`config.mk`:
```
export PLATFORM = ihp-sg13g2
export DESIGN_NAME = muldiv_unit
export DESIGN_NICKNAME = d
export VERILOG_FILES = /design/src/rtl/muldiv_unit_pkg.sv /design/src/rtl/muldiv_unit_step.sv /design/src/rtl/muldiv_unit.sv
export SDC_FILE = /design/constraint.sdc
export NUM_CORES = 1
export LEC_CHECK = 0
export ABC_CLOCK_PERIOD_IN_PS = 4400
export BUFFER_PORTS_ARGS = -buffer_cell sg13g2_buf_2
export CORE_ASPECT_RATIO = 1.5
export CORE_MARGIN = 25
export CORE_UTILIZATION = 45
export CTS_CLUSTER_DIAMETER = 200
export DETAILED_ROUTE_END_ITERATION = 8
export SLEW_MARGIN = 20
export SYNTH_ARGS = -nofsm -noshare
export SYNTH_HDL_FRONTEND = slang
export SYNTH_HIERARCHICAL = 1
export SYNTH_SLANG_ARGS = --single-unit
```
`constraint.sdc`:
```
create_clock -name clk -period 4.4 [get_ports clk]
set_input_delay 1.1 -clock clk [delete_from_list [all_inputs] [get_ports clk]]
set_output_delay 1.1 -clock clk [all_outputs]
set_load 0.02 [all_outputs]
```
`src/rtl/muldiv_unit_pkg.sv`:
```
// muldiv_unit_pkg
//   Shared constants for the iterative multiply/divide unit: operand width,
//   MDop encodings seen by the control FSM, and the unit's state encoding.
package muldiv_unit_pkg;

  localparam int MD_DATA_WIDTH = 32;

  // Operation select; bit 1 distinguishes divide from multiply.
  typedef enum logic [1:0] {
    MD_MULLO = 2'b00,
    MD_MULHI = 2'b01,
    MD_DIVU  = 2'b10,
    MD_REMU  = 2'b11
  } mdop_e;

  typedef enum logic [1:0] {
    ST_IDLE = 2'b00,
    ST_BUSY = 2'b01,
    ST_DONE = 2'b10
  } md_state_e;

  // True for the divide family (DIVU/REMU).
  function automatic logic md_is_div(input mdop_e op);
    return op[1];
  endfunction

endpackage

```
`src/rtl/muldiv_unit_step.sv`:
```
// muldiv_step
//   Combinational single iteration of the multiply/divide datapath.
//   Ports:
//     i_div        : 1 = restoring-divide step, 0 = shift-add multiply step
//     i_hi / i_lo  : working register halves (product hi/lo or rem/quo)
//     i_a          : multiplicand (multiply only)
//     i_b          : divisor (divide only)
//     i_bit        : multiplier bit (multiply) or next dividend bit (divide)
//     o_hi / o_lo  : working register after this iteration
module muldiv_step #(
  parameter int DATA_WIDTH = 32
) (
  input  logic                  i_div,
  input  logic [DATA_WIDTH-1:0] i_hi,
  input  logic [DATA_WIDTH-1:0] i_lo,
  input  logic [DATA_WIDTH-1:0] i_a,
  input  logic [DATA_WIDTH-1:0] i_b,
  input  logic                  i_bit,
  output logic [DATA_WIDTH-1:0] o_hi,
  output logic [DATA_WIDTH-1:0] o_lo
);

  logic [DATA_WIDTH:0] w_sum;
  logic [DATA_WIDTH:0] w_shift;
  logic [DATA_WIDTH:0] w_diff;

  // One shift-add or shift-subtract iteration.
  always_comb begin
    w_sum   = {1'b0, i_hi} + (i_bit ? {1'b0, i_a} : {(DATA_WIDTH+1){1'b0}});
    w_shift = {i_hi, i_bit};
    // The partial remainder is always below the divisor, so the shifted
    // value is below 2*divisor and the top bit of the 33-bit difference is
    // exactly the borrow.
    w_diff  = w_shift - {1'b0, i_b};
    o_hi    = i_hi;
    o_lo    = i_lo;
    if (i_div) begin
      o_lo = {i_lo[DATA_WIDTH-2:0], ~w_diff[DATA_WIDTH]};
      if (w_diff[DATA_WIDTH]) begin
        o_hi = w_shift[DATA_WIDTH-1:0];
      end else begin
        o_hi = w_diff[DATA_WIDTH-1:0];
      end
    end else begin
      // Shift {carry, hi, lo} right by one.
      o_hi = w_sum[DATA_WIDTH:1];
      o_lo = {w_sum[0], i_lo[DATA_WIDTH-1:1]};
    end
  end

endmodule

```
`src/rtl/muldiv_unit.sv`:
```
// muldiv_unit
//   Iterative unsigned 32-bit multiply/divide, one iteration per cycle,
//   fixed 33-edge latency from acceptance to out_valid.
//   Ports:
//     clk, rst            : clock, synchronous active-low reset
//     in_valid / in_ready : operand handshake (in_ready high only in IDLE)
//     A, B, MDop          : operands and operation (captured on acceptance)
//     out_valid/out_ready : result handshake (out_valid high only in DONE)
//     Result, Zero        : selected result and Result==0 flag
module muldiv_unit
  import muldiv_unit_pkg::*;
#(
  parameter int DATA_WIDTH = MD_DATA_WIDTH
) (
  input  logic                  clk,
  input  logic                  rst,
  input  logic                  in_valid,
  output logic                  in_ready,
  input  logic [DATA_WIDTH-1:0] A,
  input  logic [DATA_WIDTH-1:0] B,
  input  logic [1:0]            MDop,
  output logic                  out_valid,
  input  logic                  out_ready,
  output logic [DATA_WIDTH-1:0] Result,
  output logic                  Zero
);

  localparam int CW = $clog2(DATA_WIDTH);
  localparam logic [CW-1:0] LAST = CW'(DATA_WIDTH - 1);

  md_state_e             r_state;
  md_state_e             w_state_nxt;
  logic                  w_accept;
  logic                  w_last;
  mdop_e                 r_op;
  logic [DATA_WIDTH-1:0] r_a;
  logic [DATA_WIDTH-1:0] r_b;
  logic [DATA_WIDTH-1:0] r_hi;
  logic [DATA_WIDTH-1:0] r_lo;
  logic [CW-1:0]         r_cnt;
  logic [DATA_WIDTH-1:0] r_result;
  logic                  w_bit;
  logic [DATA_WIDTH-1:0] w_hi_nxt;
  logic [DATA_WIDTH-1:0] w_lo_nxt;
  logic [DATA_WIDTH-1:0] w_res_sel;

  // State register.
  always_ff @(posedge clk) begin
    if (!rst) begin
      r_state <= ST_IDLE;
    end else begin
      r_state <= w_state_nxt;
    end
  end

  // Next-state logic and handshake strobes.
  always_comb begin
    w_state_nxt = r_state;
    w_accept    = 1'b0;
    w_last      = 1'b0;
    case (r_state)
      ST_IDLE: begin
        if (in_valid) begin
          w_accept    = 1'b1;
          w_state_nxt = ST_BUSY;
        end else begin
          w_state_nxt = ST_IDLE;
        end
      end
      ST_BUSY: begin
        if (r_cnt == LAST) begin
          w_last      = 1'b1;
          w_state_nxt = ST_DONE;
        end else begin
          w_state_nxt = ST_BUSY;
        end
      end
      ST_DONE: begin
        if (out_ready) begin
          w_state_nxt = ST_IDLE;
        end else begin
          w_state_nxt = ST_DONE;
        end
      end
      default: w_state_nxt = ST_IDLE;
    endcase
  end

  // Multiply consumes B LSB-first; divide feeds A into the remainder MSB-first.
  always_comb begin
    if (md_is_div(r_op)) begin
      w_bit = r_a[LAST - r_cnt];
    end else begin
      w_bit = r_b[r_cnt];
    end
  end

  muldiv_step #(.DATA_WIDTH(DATA_WIDTH)) u_step (
    .i_div (md_is_div(r_op)),
    .i_hi  (r_hi),
    .i_lo  (r_lo),
    .i_a   (r_a),
    .i_b   (r_b),
    .i_bit (w_bit),
    .o_hi  (w_hi_nxt),
    .o_lo  (w_lo_nxt)
  );

  // Result selection from the final iteration's output.
  always_comb begin
    case (r_op)
      MD_MULLO: w_res_sel = w_lo_nxt;
      MD_MULHI: w_res_sel = w_hi_nxt;
      MD_DIVU:  w_res_sel = w_lo_nxt;
      MD_REMU:  w_res_sel = w_hi_nxt;
      default:  w_res_sel = {DATA_WIDTH{1'b0}};
    endcase
  end

  // Operand capture, iteration registers and result register.
  always_ff @(posedge clk) begin
    if (!rst) begin
      r_op     <= MD_MULLO;
      r_a      <= {DATA_WIDTH{1'b0}};
      r_b      <= {DATA_WIDTH{1'b0}};
      r_hi     <= {DATA_WIDTH{1'b0}};
      r_lo     <= {DATA_WIDTH{1'b0}};
      r_cnt    <= {CW{1'b0}};
      r_result <= {DATA_WIDTH{1'b0}};
    end else if (w_accept) begin
      r_op  <= mdop_e'(MDop);
      r_a   <= A;
      r_b   <= B;
      r_hi  <= {DATA_WIDTH{1'b0}};
      r_lo  <= {DATA_WIDTH{1'b0}};
      r_cnt <= {CW{1'b0}};
    end else if (r_state == ST_BUSY) begin
      r_hi  <= w_hi_nxt;
      r_lo  <= w_lo_nxt;
      r_cnt <= r_cnt + {{(CW-1){1'b0}}, 1'b1};
      if (w_last) begin
        r_result <= w_res_sel;
      end
    end
  end

  assign in_ready  = (r_state == ST_IDLE);
  assign out_valid = (r_state == ST_DONE);
  assign Result    = r_result;
  assign Zero      = (r_result == {DATA_WIDTH{1'b0}});

endmodule

```
==> results of run 1 <==
==> stage by stage <==
step / total power [mW] / hold slack (ns) / util, % / setup slack (ns)
global route: 5.07 / 0.315 / 53.8 / -0.0160
floorplan: 2.56 / 0.272 / - / 0.978
detailed placement: 2.69 / 0.298 / 49.4 / 0.0624
CTS: 4.93 / 0.304 / 53.7 / 0.0529
global placement: 2.68 / 0.290 / 49.4 / 0.165
finish: 4.92 / 0.300 / 53.8 / 0.282
==> state kept, by name (all words and copies together), names as in the netlist <==
signal	flops
r_hi	32
r_lo	32
r_state	2
Result	32
r_a	32
r_cnt	5
r_op	2
r_b	32
==> power groups by stage <==
stage | combinational [mW] | clock [mW] | sequential [mW]
floorplan | 0.391 | 0 | 2.17
global route | 0.560 | 2.33 | 2.18
CTS | 0.499 | 2.26 | 2.18
global placement | 0.491 | 0 | 2.19
detailed placement | 0.497 | 0 | 2.19
finish | 0.505 | 2.24 | 2.18
==> final timing paths <==
check	start	end	slack [ns]	cells past startpoint
max	r_cnt[1]	Result[30]	0.28	29
min	r_lo[31]	r_lo[31]	0.30	2
max reg2reg	r_cnt[1]	Result[30]	0.28	29
min reg2reg	r_lo[31]	r_lo[31]	0.30	2
==> cell families after synthesis <==
family                 synth area share, %
AND/OR/NAND/NOR                       27.9
buffers and inverters                 7.70
other                               0.0301
multiplexers                          7.86
flip-flops                            34.3
XOR/XNOR                              7.10
AO/OA/AOI/OAI                         15.1
==> tightest hold or removal path, stage by stage (launching register included) <==
cell and delay [ns]:
dfrbpq_1 0.17, nand2_1 0.04, a21oi_1 0.05
==> layer usage <==
metal / share of wire [%] / up-vias
Metal2: 51 / 5723
Metal4: 4.5 / 0
Metal1: - / 6604
Metal5: 0 / -
Metal3: 44 / 356
==> layout make-up <==
cell class | instances | area (µm²) | area share, %
clock buffers | 49 | 2220 | 7.85
tie cells | 169 | 1230 | 4.33
inverters | 55 | 305 | 1.08
clock inverters | 9 | 49.0 | 0.173
flip-flops and latches | 169 | 8280 | 29.2
repair buffers | 278 | 2260 | 7.99
multi-input cells | 1367 | 14000 | 49.4
==> placed cells by master, fill, tap and decap left out, types with 14 or more instances in the layout <==
| cell type | n |
|---|---|
| and2_1 | 25 |
| a22oi_1 | 15 |
| a21o_1 | 14 |
| tiehi | 169 |
| nor2b_1 | 61 |
| buf_1 | 161 |
| inv_1 | 63 |
| nand2_1 | 298 |
| nand3_1 | 97 |
| a21oi_1 | 225 |
| and3_1 | 14 |
| xor2_1 | 25 |
| nor2_1 | 127 |
| nor3_2 | 24 |
| o21ai_1 | 95 |
| nor3_1 | 44 |
| buf_2 | 114 |
| xnor2_1 | 93 |
| a221oi_1 | 25 |
| dfrbpq_1 | 168 |
| mux4_1 | 15 |
| mux2_1 | 73 |
| nand2b_1 | 26 |
| buf_16 | 49 |
==> timing repair <==
action	in CTS	in global routing
setup endpoints to repair	0	45
setup buffers	0	4
gates resized for setup	0	9
==> impl_metrics.ini, run 1 <==
[outcome]
status = finished, violations left
failed_checks = fanout limit

[worst_setup_path]
crit_family = compound AO/OA/AOI/OAI gates
path_max_fanout = 8
cp_slowest_stage_delay_ns = 0.26
path_buf_inv = 5
worstPathRequired_ns = 4.57
critPathSlowestCell = dfrbpq_2
path_class = flop to flop
crit_arrival_ns = 4.28
end_kind = flop
startpoint_type = flop

[grt]
grt_pass1_vias = 12600
antenna_found_initial = 0
metal2_usage_pct = 22.0
grt_use_total_pct = 8.85
gr-usage-metal3_pct = 13.9
overflow = 0
grt_max_degree = 17
use_metal4_pct = 0.339
busiest_layer = Metal2
grt_pass1_wl_um = 83600

[logic_synthesis]
ys_top_cells_by_count = nand2_1 (298), a21oi_1 (226), dfrbpq_1 (169)
synth_area_leaders = dfrbpq_1 (34%), nand2_1 (9.0%), a21oi_1 (8.5%)
ys_warn_count = 4
syn_avg_cell_area_um2 = 13.8
ys_seq_elements = 169
yosysSeqAreaShare_pct = 34.3
synth_cells = 1751
synth.most_common_cell = nand2_1
yosysUniqueCellTypes = 44
synth_flop_cell = dfrbpq_1
synth_top_cell_area_share_pct = 34.3
syn_area_um2 = 24100
yosysTopAreaCell = dfrbpq_1

[clock_tree]
clk_pin_slew_ns = 0.02
cts_tree = built
cts_root_buffer = buf_16
htreeDepth = 5
clockBufferDepth = 3
cts_inserted_buffers = 49
insertion_delay_ns = 0.30
cts.sinks = 169
ctsHoldBuffers = 0

[sta]
slew_headroom_pct = 83.3
worstMarginPinSlew_ns = 0.418
finalCriticalPeriod_ns = 4.12
finalMaxSlewViolations = 0
final_hold_viol_count = 0
clock_skew_ns = 0.00652
drv_fanout = 1
period_share_pct = 93.6
max_freq_mhz = 243
tns_ns = 0
setup_violations = 0

[die]
die_w_um = 239
fp.dieH_um = 334
rows = 74
start_util_pct = 45.8
num_tap_cells = 0
coreArea_um2 = 52600
ioPinCount = 105
die-area_um2 = 79700

[power_and_ir_drop]
comb_power_share_pct = 10.3
max-vdd-ir-drop_uv = 5120
internal_power_mw = 3.96
netSwitchingFraction_pct = 19.5
p_per_area_nw_per_um2 = 174
seqPwrFrac_pct = 44.3
power_switching_mw = 0.960
leakage_nw = 1650
clock_power_share_pct = 45.5

[drt]
wl_metal2_um = 27400
num_vias = 12700
wl_metal3_um = 23500
first_pass_iters = 5
wl_metal4_um = 2390
drtAntennaViolNets = 0
drc = 0
avgRoutedWirePerCell_um = 25.4
drt_iter0_markers = 848
wl_um = 53300
viasPerCell = 6.05

[layout]
postLayoutCellArea_um2 = 28300
nNetsFinal = 2159
layout-drive-gt1-share_pct = 10.2
diodes = 0
instances_no_fill = 2096
areaGrowthSynthToFinish_pct = 17.5
fillers = 3090

[place]
dp.cells = 2034
dp_hpwl_um = 43000
postPlaceCellArea_um2 = 26000
io_buffers = 104
gp_congestion = 0.513

[run]
drv_cap = 0

[hold_path]
hp-class = flop to flop
(Power assumes the default switching activity.)
==> inputs of run 2 (changes only) <==
--- a/config.mk
+++ b/config.mk
@@ -9,9 +9,10 @@
 export BUFFER_PORTS_ARGS = -buffer_cell sg13g2_buf_2
 export CORE_ASPECT_RATIO = 1.5
 export CORE_MARGIN = 25
-export CORE_UTILIZATION = 45
+export CORE_UTILIZATION = 28
 export CTS_CLUSTER_DIAMETER = 200
 export DETAILED_ROUTE_END_ITERATION = 8
+export SETUP_SLACK_MARGIN = 0.05
 export SLEW_MARGIN = 20
 export SYNTH_ARGS = -nofsm -noshare
 export SYNTH_HDL_FRONTEND = slang
==> impl_metrics.ini, run 2 (synthesis results as in run 1) <==
[outcome]
status = finished, violations left
failed_checks = fanout limit

[grt]
grt_pass1_vias = 12500
overflow = 0
grt_pass1_wl_um = 87900
grt_max_degree = 17
grt_use_total_pct = 6.35
antenna_found_initial = 0

[worst_setup_path]
crit_family = compound AO/OA/AOI/OAI gates
timing.rr.start = r_cnt[0]
r2r_end = Result[31]
r2r_cells = 27
end_kind = flop
reg2reg_slack_ns = 0.30
cpMostUsedCell = o21ai_1
path_buf_inv = 5
cp_slowest_stage_delay_ns = 0.26
path_max_fanout = 8
worstPathRequired_ns = 4.57
crit_arrival_ns = 4.27
critPathSlowestCell = mux4_1
path_class = flop to flop
startpoint_type = flop

[place]
dp_hpwl_um = 47600
io_buffers = 104
gp_congestion = 0.502

[clock_tree]
clockBufferDepth = 3
htreeDepth = 5
cts_root_buffer = buf_16
cts_inserted_buffers = 49
insertion_delay_ns = 0.31
cts_tree = built
cts.sinks = 169
clk_pin_slew_ns = 0.02
ctsHoldBuffers = 0

[power_and_ir_drop]
p_per_area_nw_per_um2 = 173
seqPwrFrac_pct = 44.2
internal_power_mw = 3.96
finalPower_mw = 4.93
clock_power_share_pct = 45.4
comb_power_share_pct = 10.4
netSwitchingFraction_pct = 19.6
power_switching_mw = 0.965
max-vdd-ir-drop_uv = 2630
leakage_nw = 3650

[sta]
slew_headroom_pct = 78.9
grt_setup_unrepaired = false
period_share_pct = 93.2
tns_ns = 0
setup_violations = 0
finalMaxSlewViolations = 0
max_freq_mhz = 244
clock_skew_ns = 0.0152
finalCriticalPeriod_ns = 4.10
final_hold_viol_count = 0
worstMarginPinSlew_ns = 0.528
drv_fanout = 1

[layout]
diodes = 0
layout-drive-gt1-share_pct = 10.5
nNetsFinal = 2168
final_cell_mix = nand2_1 (298), a21oi_1 (225), buf_1 (170)
final_common_cell = nand2_1
areaGrowthSynthToFinish_pct = 18.0

[drt]
num_vias = 13200
wl_um = 57900
drt_iter0_markers = 906
drc = 0
viasPerCell = 6.28
drtAntennaViolNets = 0
first_pass_iters = 5
avgRoutedWirePerCell_um = 27.5

[die]
fp.dieH_um = 409
die_w_um = 290
coreArea_um2 = 84900
start_util_pct = 28.4
die-area_um2 = 119000
num_tap_cells = 0
rows = 94
ioPinCount = 105

[run]
drv_cap = 0

[hold_path]
min_from = r_lo[0]
hp-class = flop to flop
holdPathEnd = r_lo[0]
hold_path_depth = 2
run 2: cell count changes in the layout (fill, tap and decap cells not counted):
cell / previous run / this run
nor4_2: 1 / 2
nor3_2: 24 / 25
dfrbpq_2: 1 / 6
nor4_1: 13 / 12
buf_1: 161 / 170
inv_2: 0 / 1
nand2b_2: 2 / 1
inv_1: 63 / 62
nor3_1: 44 / 43
nand2b_1: 26 / 27
buf_2: 114 / 110
buf_4: 1 / 5
dfrbpq_1: 168 / 163
run 2: final cells by class:
class | instances | area, µm²
clock inverter | 9 | 49.0
clock buffer | 49 | 2220
tie | 169 | 1230
fill | 5626 | 56500
timing repair buffer | 287 | 2350
sequential | 169 | 8290
inverter | 55 | 307
multi-input combinational | 1367 | 14000
run 2: worst max-delay path by stage:
stage,start,end,cells after the start
3_3_place_gp,r_cnt[0],Result[31],26
2_1_floorplan,r_cnt[0],Result[10],28
4_1_cts,r_cnt[0],Result[31],26
3_5_place_dp,r_cnt[2],Result[31],26
6_report,r_cnt[0],Result[31],27
5_1_grt,r_cnt[0],Result[30],29
run 2: power by group through the flow:
stage / Combinational [mW] / Clock [mW] / Sequential [mW]
3_3_place_gp: 0.494 / 0 / 2.19
5_1_grt: 0.567 / 2.32 / 2.18
3_5_place_dp: 0.502 / 0 / 2.19
2_1_floorplan: 0.391 / 0 / 2.17
6_report: 0.513 / 2.24 / 2.18
4_1_cts: 0.505 / 2.25 / 2.18
run 2: metrics by stage:
| stage | hold slack [ns] | cell area, µm² | util, % | worst slack (ns) | instances |
|---|---|---|---|---|---|
| 2_1_floorplan | 0.272 | 25300 | - | 0.978 | 1919 |
| 3_3_place_gp | 0.294 | 26000 | 30.6 | 0.163 | 2038 |
| 3_5_place_dp | 0.302 | 26000 | 30.6 | 0.0539 | 2038 |
| 4_1_cts | 0.308 | 28300 | 33.3 | 0.0565 | 2096 |
| 5_1_grt | 0.328 | 28400 | 33.5 | 0.0429 | 2105 |
| 6_report | 0.305 | 28400 | 33.5 | 0.298 | 2105 |
run 2: routing by layer:
metal   GRT usage, %  routed length (µm)  part of all wire, %  vias up
Metal3          9.27               24200                   42      506
Metal1             -                   -                    -     6635
Metal2          16.7               30300                   52     6076
Metal5             0                  58                 0.10        -
Metal4         0.245                3400                  5.9        7
run 2: timing repair:
action,in CTS,in global routing
setup buffers,0,9
pin swaps,0,15
resized for setup,2,17
setup endpoints to repair,1,20
run 2: tightest hold or removal path: stages (launching register included):
cell      delay [ns]
dfrbpq_1        0.18
nand2_1         0.04
a21oi_1         0.05
